`config.mk`:
```
export PLATFORM = ihp-sg13g2
export DESIGN_NAME = demux_channel_scheduler
export DESIGN_NICKNAME = d
export VERILOG_FILES = /design/src/rtl/demux_channel_scheduler.sv
export SDC_FILE = /design/constraint.sdc
export NUM_CORES = 1
export LEC_CHECK = 0
export BUFFER_PORTS_ARGS = -buffer_cell sg13g2_buf_2
export CORE_AREA = 18 18 93 96
export DETAILED_ROUTE_END_ITERATION = 16
export DIE_AREA = 0 0 111 114
export PLACE_DENSITY = 0.95
export SLEW_MARGIN = 20
export SYNTH_ARGS = -nofsm -noshare
export SYNTH_HDL_FRONTEND = slang
export SYNTH_SLANG_ARGS = --single-unit
```
`constraint.sdc`:
```
create_clock -name Clock -period 2.8 [get_ports Clock]
set_clock_uncertainty 0.05 [all_clocks]
set_input_delay 0.56 -clock Clock [delete_from_list [all_inputs] [get_ports Clock]]
set_output_delay 0.56 -clock Clock [all_outputs]
set_load 0.02 [all_outputs]
```
`src/rtl/demux_channel_scheduler.sv`:
```
// Buffers tagged {dest, data} words in a small FIFO and replays them onto the
// demux Select/Signal/Enable bus with a programmable hold time and idle gap.
module demux_channel_scheduler #(
   parameter int unsigned DEPTH = 4,
   parameter int unsigned HOLD  = 1,
   parameter int unsigned GAP   = 0
) (
   input  logic                     Clock,
   input  logic                     Reset_n,
   input  logic                     In_Valid,
   output logic                     In_Ready,
   input  logic [1:0]               In_Dest,
   input  logic [3:0]               In_Data,
   input  logic                     Pause,
   output logic [1:0]               Select,
   output logic [3:0]               Signal,
   output logic                     Enable,
   output logic [$clog2(DEPTH):0]   Count,
   output logic                     Busy
);

   localparam int unsigned AW   = $clog2(DEPTH);
   localparam int unsigned MAXC = (HOLD > GAP) ? HOLD : GAP;
   localparam int unsigned CW   = (MAXC > 1) ? $clog2(MAXC) : 1;

   localparam logic [AW:0]   FULL      = DEPTH[AW:0];
   localparam logic [CW-1:0] HOLD_LAST = CW'(HOLD - 1);
   localparam logic [CW-1:0] GAP_LAST  = CW'(GAP - 1);

   typedef enum logic [1:0] {StIdle, StDrive, StGap} state_e;

   state_e        state_q, state_d;
   logic [CW-1:0] cnt_q, cnt_d;
   logic [1:0]    sel_q, sel_d;
   logic [3:0]    sig_q, sig_d;
   logic          en_q, en_d;

   logic [5:0]    mem_q [DEPTH];
   logic [AW-1:0] wr_ptr_q, rd_ptr_q;
   logic [AW:0]   count_q;
   logic [5:0]    head;
   logic          push, pop, start_ok, decide;

   assign In_Ready = (count_q != FULL);
   assign push     = In_Valid && In_Ready;
   assign head     = mem_q[rd_ptr_q];
   assign start_ok = (count_q != '0) && !Pause;

   always_ff @(posedge Clock or negedge Reset_n) begin
      if (!Reset_n) begin
         for (int i = 0; i < int'(DEPTH); i++) mem_q[i] <= '0;
         wr_ptr_q <= '0;
         rd_ptr_q <= '0;
         count_q  <= '0;
      end else begin
         if (push) begin
            mem_q[wr_ptr_q] <= {In_Dest, In_Data};
            wr_ptr_q        <= wr_ptr_q + 1'b1;
         end
         if (pop) rd_ptr_q <= rd_ptr_q + 1'b1;
         if (push && !pop) count_q <= count_q + 1'b1;
         else if (!push && pop) count_q <= count_q - 1'b1;
      end
   end

   always_comb begin
      state_d = state_q;
      cnt_d   = cnt_q;
      sel_d   = sel_q;
      sig_d   = sig_q;
      en_d    = en_q;
      pop     = 1'b0;
      decide  = 1'b0;

      unique case (state_q)
         StIdle:  decide = 1'b1;
         StDrive: begin
            if (cnt_q == HOLD_LAST) begin
               if (GAP > 0) begin
                  state_d = StGap;
                  en_d    = 1'b0;
                  sig_d   = '0;
                  cnt_d   = '0;
               end else begin
                  decide = 1'b1;
               end
            end else begin
               cnt_d = cnt_q + 1'b1;
            end
         end
         StGap: begin
            if (cnt_q == GAP_LAST) decide = 1'b1;
            else cnt_d = cnt_q + 1'b1;
         end
         default: state_d = StIdle;
      endcase

      // Word-start rule shared by IDLE, end of DRIVE and end of GAP
      if (decide) begin
         if (start_ok) begin
            pop     = 1'b1;
            state_d = StDrive;
            sel_d   = head[5:4];
            sig_d   = head[3:0];
            en_d    = 1'b1;
            cnt_d   = '0;
         end else begin
            state_d = StIdle;
            en_d    = 1'b0;
            sig_d   = '0;
         end
      end
   end

   always_ff @(posedge Clock or negedge Reset_n) begin
      if (!Reset_n) begin
         state_q <= StIdle;
         cnt_q   <= '0;
         sel_q   <= '0;
         sig_q   <= '0;
         en_q    <= 1'b0;
      end else begin
         state_q <= state_d;
         cnt_q   <= cnt_d;
         sel_q   <= sel_d;
         sig_q   <= sig_d;
         en_q    <= en_d;
      end
   end

   assign Select = sel_q;
   assign Signal = sig_q;
   assign Enable = en_q;
   assign Count  = count_q;
   assign Busy   = (state_q != StIdle) || (count_q != '0);

endmodule

```
==> results.sh, run 1 <==
export IMPL_coreArea_um2=5620
export IMPL_crit_slowest_cell="dfrbpq_1"
export IMPL_layout_drive_gt1_share_pct=22.4
export IMPL_fill_cells=248
export IMPL_min_path_type="register to register"
export IMPL_synthSimpleGateAreaFrac_pct=7.48
export IMPL_cts_tree="done"
export IMPL_end_kind="output port"
export IMPL_ios=22
export IMPL_worstPathRequired_ps=2190
export IMPL_syn_avg_cell_area_um2=24.4
export IMPL_synth_comb_area_leader="multiplexers"
export IMPL_die_h_um=114
export IMPL_worst_ep_arrival_time_ps=900
export IMPL_cts_setup_buffers=0
export IMPL_r2r_cells=4
export IMPL_numCtsBuffers=9
export IMPL_dr_pass1_iters=4
export IMPL_htree_levels=3
export IMPL_drv_fanout=0
export IMPL_initial_utilization_pct=58.2
export IMPL_ys_seq_elements=40
export IMPL_die_width_um=111
export IMPL_dp_hpwl_um=3860
export IMPL_synth_area_um2=3270
export IMPL_cap_violations=0
export IMPL_synth_xor_area_share_pct=1.77
export IMPL_antenna_cells=0
export IMPL_grt_pass1_vias=1202
export IMPL_grt_first_pass_wirelength_um=8160
export IMPL_routed_wirelength_um=5240
export IMPL_max_freq_ghz=0.663
export IMPL_multi_input_area_um2=1200
export IMPL_grt_ovfl_total=0
export IMPL_wl_per_cell_um=31.8
export IMPL_leakagePower_nw=155
export IMPL_cts_root_buffer="buf_4"
export IMPL_area_growth_pct=9.14
export IMPL_tap_cells=0
export IMPL_setup_viol=0
export IMPL_gp_congestion=0.453
export IMPL_layout_nets=177
export IMPL_ctsHoldBuffers=0
export IMPL_critPathMaxStageDelay_ps=250
export IMPL_ant_nets=0
export IMPL_clkLatencyLatePin_ps=220
export IMPL_synthMuxAreaShare_pct=22.0
export IMPL_rows=20
export IMPL_finalHoldViolations=0
export IMPL_status="complete, no violations"
export IMPL_synthDistinctLibCells=29
export IMPL_stdcell_area_um2=3570
export IMPL_avgViaCountPerCell=7.02
export IMPL_die_area_um2=12700
export IMPL_antenna_found_initial=0
export IMPL_remaining_drc_errors=0
export IMPL_yosys_area_top_type="dfrbpq_1"
export IMPL_synth_fp_nets=144
export IMPL_min_delay_path_depth=1
export IMPL_drv_slew=0
export IMPL_period_share_pct=53.9
export IMPL_synthTopCellsByArea="dfrbpq_1 (60%), mux2_1 (14%), mux4_1 (7.0%)"
export IMPL_clk_pin_slew_worst_paths_ps=40
export IMPL_clock_path_buffers=2
export IMPL_num_vias=1158
export IMPL_synthCells=134
export IMPL_grt_setup_unrepaired="false"
export IMPL_dpl_instance_area_um2=3440
export IMPL_grt_usage_pct=6.09
export IMPL_setup_tns_ps=0
export IMPL_netlist_area_leader_share_pct=59.8
export IMPL_synth_compound_area_share_pct=5.31
export IMPL_startpoint_type="register"
export IMPL_layout_min_cycle_time_ps=1510
export IMPL_portBuffers=21
export IMPL_ys_seq_area_share_pct=59.8
export IMPL_pwr_density_cell_nw_per_um2=580
export IMPL_worst_setup_path_type="register to output port"
export IMPL_drt_iter0_drc=84
export IMPL_regArea_um2=1960
export IMPL_tightest_slew_ps=439
export IMPL_grt_max_degree=9
export IMPL_clkSinkCount=40
export IMPL_power_w=0.00207
export IMPL_cp_max_fo=8
export IMPL_max_vdd_ir_drop_mv=2.51
export IMPL_cts_resized=0
export IMPL_timing_slew_headroom_pct=82.5
export IMPL_yosysWarnings=1
export IMPL_worstPathCellList="nor3_1 > nand2b_1 > buf_2"
synthesized netlist by cell type (all sizes together):
library cell and n:
a21oi 5, inv 7, nand4 1, or2 1, xnor2 2, mux4 6, nand2b 1, nor3 3
nand3 3, or3 1, xor2 2, buf 7, dfrbpq 40, and2 3, nor2 7, nand2 6
a221oi 1, a22oi 4, mux2 27, nor2b 1, a21o 3, o21ai 3
state kept, by name, summed over array words and instances, names as in the netlist:
register  cells
Select        2
Signal        4
mem_q        24
cnt_q         1
Count         3
rd_ptr_q      2
state_q       1
wr_ptr_q      2
Enable        1
stage by stage:
stage,util [%],std cells,hold slack [ps],worst slack [ps]
global placement,61.2,156,233,1360
floorplan,-,134,219,1500
global route,63.5,165,266,1210
detailed placement,61.2,156,243,1330
finish,63.5,165,253,1290
CTS,63.5,165,255,1290
cells by family after synthesis:
kind of cell    count (synthesis)
compound gates                 16
mux                            33
buf+inv                        14
xor+xnor                        4
flops                          40
simple gates                   27
per-layer routing:
layer	global-route usage, %	wire (µm)
Metal3	8.08	2080
Metal4	0	155
Metal5	0	25
Metal2	17.8	2980
worst paths after layout:
path | from | end | slack [ps]
max in group asynchronous | Reset_n | mem_q[9] | 1580
setup reg to reg | Count[2] | mem_q[10] | 1540
hold / removal | state_q[0] | cnt_q | 250
hold reg to reg | state_q[0] | cnt_q | 250
min in group asynchronous | Reset_n | wr_ptr_q[1] | 540
setup / recovery | Count[0] | Busy | 1290
power breakdown:
| part | internal (W) | switching [W] |
|---|---|---|
| Sequential | 0.00115 | 0.000152 |
| Clock | 0.000118 | 0.000122 |
| Combinational | 0.000327 | 0.000209 |
| Total | 0.00159 | 0.000482 |
layout make-up:
class / instances / share of cell area (%)
Multi-Input combinational cell: 80 / 33.5
Timing Repair Buffer: 29 / 6.95
Clock buffer: 9 / 3.65
Inverter: 7 / 1.07
Sequential cell: 40 / 54.8
layout by cell type (no fill, tap or decap), types with 3 or more instances in the layout:
cell type and n:
nand3_1 3, dfrbpq_1 40, nor2_1 5, nor3_1 3, buf_4 9, buf_1 8
a22oi_1 4, a21oi_1 4, and2_1 3, inv_1 7, o21ai_1 3, mux4_1 6
a21o_1 3, buf_2 21, mux2_1 26, nand2_1 4
worst max-delay path: cells and delay by family (launching register included):
kind	cells	cell delay (ps)
flops	1	250
buf+inv	1	110
simple gates	2	330
Note: power is estimated with default switching activity, not from simulation.
==> inputs of run 2 (changes only) <==
--- a/config.mk
+++ b/config.mk
@@ -6,10 +6,10 @@
 export NUM_CORES = 1
 export LEC_CHECK = 0
 export BUFFER_PORTS_ARGS = -buffer_cell sg13g2_buf_2
-export CORE_AREA = 18 18 93 96
+export CORE_AREA = 18 18 100 103
 export DETAILED_ROUTE_END_ITERATION = 16
-export DIE_AREA = 0 0 111 114
-export PLACE_DENSITY = 0.95
+export DIE_AREA = 0 0 118 121
+export PLACE_DENSITY = 0.86
 export SLEW_MARGIN = 20
 export SYNTH_ARGS = -nofsm -noshare
 export SYNTH_HDL_FRONTEND = slang
==> constraint.sdc (replaced) <==
create_clock -name Clock -period 1.25 [get_ports Clock]
set_clock_uncertainty 0.05 [all_clocks]
set_input_delay 0.25 -clock Clock [delete_from_list [all_inputs] [get_ports Clock]]
set_output_delay 0.25 -clock Clock [all_outputs]
set_load 0.02 [all_outputs]
==> run 2 against run 1 <==
Effect of this change: final area rose by 2.7%; first-iteration DRC count fell by 42%; power rose by 130%; die area rose by 13%; via count rose by 1.6%; wire length fell by 2.2%; register-to-register slack got worse by 1400 ps; critical path type unchanged; largest cell class unchanged.
==> results.sh, run 2 (synthesis results as in run 1) <==
export IMPL_worst_ep_arrival_time_ps=850
export IMPL_htree_levels=3
export IMPL_end_kind="output port"
export IMPL_antenna_cells=0
export IMPL_crit_slowest_cell="dfrbpq_1"
export IMPL_drv_slew=0
export IMPL_area_growth_pct=12.1
export IMPL_worst_setup_path_type="register to output port"
export IMPL_numCtsBuffers=9
export IMPL_top_register="mem_q"
export IMPL_max_freq_ghz=0.866
export IMPL_cp_max_fo=7
export IMPL_remaining_drc_errors=0
export IMPL_dp_hpwl_um=3880
export IMPL_worstPathRequired_ps=950
export IMPL_ios=22
export IMPL_grt_usage_pct=5.23
export IMPL_cap_violations=0
export IMPL_power_w=0.00469
export IMPL_clkLatencyLatePin_ps=220
export IMPL_status="complete, no violations"
export IMPL_cts_tree="done"
export IMPL_die_area_um2=14300
export IMPL_portBuffers=21
export IMPL_critPathTopFamily="buffers and inverters"
export IMPL_avgViaCountPerCell=6.73
export IMPL_pwr_share_clk_pct=11.2
export IMPL_dr_pass1_iters=4
export IMPL_grt_setup_unrepaired="false"
export IMPL_grt_max_degree=9
export IMPL_largest_reg_flops=24
export IMPL_antenna_found_initial=0
export IMPL_min_path_type="input pin to register"
export IMPL_hold_ws_ps=196
export IMPL_coreArea_um2=6790
export IMPL_initial_utilization_pct=48.3
export IMPL_hp_start="In_Data[0]"
export IMPL_gp_congestion=0.448
export IMPL_routed_wirelength_um=5120
export IMPL_setup_viol=0
export IMPL_dpl_instance_area_um2=3490
export IMPL_startpoint="Count[1]"
export IMPL_rows=22
export IMPL_critPathBufInv=2
export IMPL_drt_iter0_drc=49
export IMPL_cts_root_buffer="buf_4"
export IMPL_die_h_um=121
export IMPL_rrSetupSlack_ps=110
export IMPL_startpoint_type="register"
export IMPL_layout_commonest_cell="dfrbpq_1"
export IMPL_grt_pass1_vias=1195
export IMPL_power_frac_comb_pct=27.5
export IMPL_layout_common_cells="dfrbpq_1 (40), mux2_1 (26), buf_2 (23), buf_1 (14), buf_4 (11)"
export IMPL_num_vias=1177
export IMPL_pwr_density_cell_nw_per_um2=1280
export IMPL_clock_path_buffers=2
export IMPL_timing_slew_headroom_pct=86.6
export IMPL_r2r_start="Count[1]"
export IMPL_drv_fanout=0
export IMPL_ant_nets=0
export IMPL_die_width_um=118
export IMPL_clkSinkCount=40
export IMPL_seq_power_share_pct=61.3
export IMPL_wl_per_cell_um=29.3
export IMPL_grt_ovfl_total=0
export IMPL_layout_min_cycle_time_ps=1150
export IMPL_period_share_pct=92.4
export IMPL_setup_tns_ps=0
export IMPL_stdcell_area_um2=3670
export IMPL_critPathMaxStageDelay_ps=190
export IMPL_tap_cells=0
export IMPL_leakagePower_nw=219
export IMPL_power_internal_w=0.00361
export IMPL_fin_cells=175
export IMPL_max_vdd_ir_drop_mv=7.89
export IMPL_place_inst=162
export IMPL_worstPathCellList="buf_1 > nor3_2 > nand2b_1 > buf_2"
export IMPL_p_sw_w=0.00108
export IMPL_layout_nets=187
export IMPL_tightest_slew_ps=336
export IMPL_grt_first_pass_wirelength_um=7980
export IMPL_layout_drive_gt1_share_pct=24.0
export IMPL_swShare_pct=23.0
export IMPL_finalHoldViolations=0
export IMPL_clk_pin_slew_worst_paths_ps=40
## run 2: cell types whose count changed in the layout (fill, tap and decap cells not counted)
cell / previous run / this run
buf_4: 9 / 11
nor3_1: 3 / 2
nor3_2: 0 / 1
buf_1: 8 / 14
buf_2: 21 / 23
## run 2: through the flow
step,utilization (%),setup slack (ps)
after floorplan,-,171
after global placement,51.4,126
after detailed placement,51.4,84.2
after CTS,53.5,37.4
after global routing,54.1,7.88
final,54.1,95.6
## run 2: power groups by stage
| stage | clock network [W] | logic, W | registers (W) |
|---|---|---|---|
| 6_report | 0.000528 | 0.00129 | 0.00287 |
| 5_1_grt | 0.000581 | 0.00138 | 0.00293 |
| 4_1_cts | 0.000539 | 0.00126 | 0.00288 |
| 3_5_place_dp | 0 | 0.00124 | 0.00290 |
| 3_3_place_gp | 0 | 0.00120 | 0.00287 |
| 2_1_floorplan | 0 | 0.000908 | 0.00284 |
## run 2: what timing repair did
action | in CTS | in global routing
cloned | 0 | 0
pin swaps | 0 | 3
hold buffers | 0 | 0
setup buffers | 0 | 4
endpoints found under the setup margin | 1 | 9
gates resized for setup | 1 | 0
## run 2: final cells by class
| class | instances | area, µm² |
|---|---|---|
| Fill cell | 348 | 3110 |
| Sequential cell | 40 | 1960 |
| Multi-Input combinational cell | 80 | 1200 |
| Timing Repair Buffer | 39 | 339 |
| Clock buffer | 9 | 131 |
| Inverter | 7 | 38.1 |
## run 2: path summary, 6_finish.rpt
kind / cells past startpoint / to
min in group asynchronous: 1 / mem_q[13]
max reg2reg: 6 / Select[1]
min: 2 / mem_q[18]
min reg2reg: 2 / cnt_q
max in group asynchronous: 3 / mem_q[0]
max: 4 / Busy
## run 2: layer usage
layer | vias to the layer above | global-route usage, % | wire length [µm] | part of all wire [%]
Metal1 | 596 | - | - | -
Metal2 | 558 | 14.8 | 2870 | 56
Metal3 | 23 | 7.26 | 2100 | 41
Metal4 | 0 | 0 | 147 | 2.9
Metal5 | - | 0 | 0 | 0
==> inputs of run 3 (changes only) <==
--- a/config.mk
+++ b/config.mk
@@ -6,10 +6,11 @@
 export NUM_CORES = 1
 export LEC_CHECK = 0
 export BUFFER_PORTS_ARGS = -buffer_cell sg13g2_buf_2
-export CORE_AREA = 18 18 100 103
+export CORE_AREA = 18 18 115 118
 export DETAILED_ROUTE_END_ITERATION = 16
-export DIE_AREA = 0 0 118 121
-export PLACE_DENSITY = 0.86
+export DIE_AREA = 0 0 133 136
+export PLACE_DENSITY = 0.68
+export REMOVE_ABC_BUFFERS = 1
 export SLEW_MARGIN = 20
 export SYNTH_ARGS = -nofsm -noshare
 export SYNTH_HDL_FRONTEND = slang
==> run 3 against run 2 <==
Effect of this change: final area unchanged; die area is 27% higher; utilization down 15 points; non-clock buffer count rose by 1; global-route usage shrank 1.2 points; register-to-register slack barely moved; power is 1.3% lower; clock power down 2%; critical path depth is the same; combinational power about the same; critical endpoint unchanged; highest routed layer unchanged.
==> results.sh, run 3 (synthesis results as in run 1) <==
export IMPL_seq_power_share_pct=61.4
export IMPL_drv_fanout=0
export IMPL_end_kind="output port"
export IMPL_status="complete, no violations"
export IMPL_leakagePower_nw=386
export IMPL_fill_cells=575
export IMPL_place_ws_ps=40.5
export IMPL_die_area_um2=18100
export IMPL_worstPathCellList="buf_1 > nor3_2 > nand2b_1 > buf_2"
export IMPL_finalHoldViolations=0
export IMPL_die_width_um=133
export IMPL_routed_wirelength_um=4720
export IMPL_clk_pin_slew_worst_paths_ps=40
export IMPL_cts_root_buffer="buf_4"
export IMPL_multi_input_area_um2=1200
export IMPL_cp_max_fo=7
export IMPL_layout_common_cells="dfrbpq_1 (40), mux2_1 (26), buf_2 (23), buf_1 (16), buf_4 (10)"
export IMPL_min_path_type="input pin to register"
export IMPL_fin_ws_ps=97.4
export IMPL_power_w=0.00463
export IMPL_wl_per_cell_um=26.8
export IMPL_grt_max_degree=9
export IMPL_rrSetupSlack_ps=110
export IMPL_drv_slew=0
export IMPL_period_share_pct=92.2
export IMPL_timing_slew_headroom_pct=82.9
export IMPL_gp_congestion=0.486
export IMPL_top_register="mem_q"
export IMPL_rows=26
export IMPL_grt_usage_pct=4.03
export IMPL_layout_drive_gt1_share_pct=23.3
export IMPL_dpl_instance_area_um2=3510
export IMPL_worst_ep_arrival_time_ps=850
export IMPL_critPathBufInv=2
export IMPL_portBuffers=21
export IMPL_worstPathRequired_ps=950
export IMPL_pwr_density_cell_nw_per_um2=1260
export IMPL_crit_slowest_cell="dfrbpq_1"
export IMPL_startpoint_type="register"
export IMPL_dp_hpwl_um=3540
export IMPL_critPathTopFamily="buffers and inverters"
export IMPL_swShare_pct=22.0
export IMPL_dr_pass1_iters=4
export IMPL_num_vias=1077
export IMPL_grt_pass1_vias=1209
export IMPL_critPathMaxStageDelay_ps=180
export IMPL_tightest_slew_ps=430
export IMPL_area_growth_pct=12.1
export IMPL_max_freq_ghz=0.868
export IMPL_numCtsBuffers=9
export IMPL_power_frac_comb_pct=27.4
export IMPL_antenna_found_initial=0
export IMPL_power_internal_w=0.00361
export IMPL_avgViaCountPerCell=6.12
export IMPL_grt_setup_unrepaired="false"
export IMPL_ctsHoldBuffers=0
export IMPL_hold_ws_ps=186
export IMPL_grt_ovfl_total=0
export IMPL_grt_first_pass_wirelength_um=7570
export IMPL_drt_iter0_drc=39
export IMPL_initial_utilization_pct=34.5
export IMPL_ant_nets=0
export IMPL_layout_commonest_cell="dfrbpq_1"
export IMPL_stdcell_area_um2=3670
export IMPL_r2r_end="mem_q[20]"
export IMPL_cap_violations=0
export IMPL_htree_levels=3
export IMPL_setup_tns_ps=0
export IMPL_layout_nets=188
export IMPL_worst_setup_path_type="register to output port"
export IMPL_critPathCapture="Busy"
export IMPL_startpoint="Count[1]"
export IMPL_coreArea_um2=9480
export IMPL_regArea_um2=1960
export IMPL_r2r_cells=4
export IMPL_r2r_start="wr_ptr_q[1]"
export IMPL_largest_reg_flops=24
export IMPL_p_sw_w=0.00102
export IMPL_pwr_share_clk_pct=11.2
export IMPL_clkSinkCount=40
export IMPL_cts_tree="done"
export IMPL_remaining_drc_errors=0
export IMPL_ios=22
export IMPL_layout_min_cycle_time_ps=1150
export IMPL_die_h_um=136
export IMPL_tap_cells=0
export IMPL_setup_viol=0
export IMPL_clkLatencyLatePin_ps=220
export IMPL_clock_path_buffers=2
export IMPL_max_vdd_ir_drop_mv=6.04
export IMPL_critical_path_depth=4
export IMPL_antenna_cells=0
-- run 3: how the worst min path moves through the flow --
stage | from | slack (ps) | cells after the start | endpoint
2_1_floorplan | state_q[0] | 220 | 1 | cnt_q
3_3_place_gp | cnt_q | 240 | 2 | cnt_q
3_5_place_dp | state_q[0] | 250 | 1 | cnt_q
4_1_cts | In_Data[3] | 180 | 2 | mem_q[21]
5_1_grt | In_Data[2] | 170 | 2 | mem_q[2]
6_report | In_Data[3] | 190 | 2 | mem_q[21]
-- run 3: timing repair --
action,in CTS,in global routing
setup buffers,0,2
hold endpoints to repair,0,0
gates resized for setup,1,1
endpoints found under the setup margin,1,7
pin swaps,0,2
-- run 3: routing by layer --
metal / wire (µm) / share of wire (%) / vias to the layer above / global-route usage, %
Metal1: - / - / 599 / -
Metal2: 2440 / 52 / 468 / 9.32
Metal3: 2260 / 48 / 10 / 7.08
Metal4: 28 / 0.59 / 0 / 0
Metal5: 0 / 0 / - / 0
-- run 3: power groups by stage --
stage	clock (W)	sequential (W)	combinational, W
final	0.000520	0.00284	0.00127
after global routing	0.000584	0.00291	0.00138
after CTS	0.000529	0.00286	0.00127
after detailed placement	0	0.00288	0.00125
after global placement	0	0.00288	0.00124
after floorplan	0	0.00290	0.000821
-- run 3: final cells by class --
type	count	share of cell area, %
clock buffer	9	3.56
inverter	7	1.04
multi-input combinational	80	32.8
sequential	40	53.4
timing repair buffer	40	9.24
-- run 3: worst reg2reg max path: cells and delay by family (launching register included) --
| family | cells | stage delay [ps] |
|---|---|---|
| DFF | 1 | 180 |
| buffers and inverters | 1 | 110 |
| and+or+nand+nor | 2 | 460 |
| muxes | 1 | 220 |
-- run 3: per-stage QoR --
| stage | instances | util, % |
|---|---|---|
| floorplan | 127 | - |
| finish | 176 | 38.7 |
| detailed placement | 165 | 37.0 |
| global route | 176 | 38.7 |
| global placement | 165 | 37.0 |
| CTS | 174 | 38.5 |
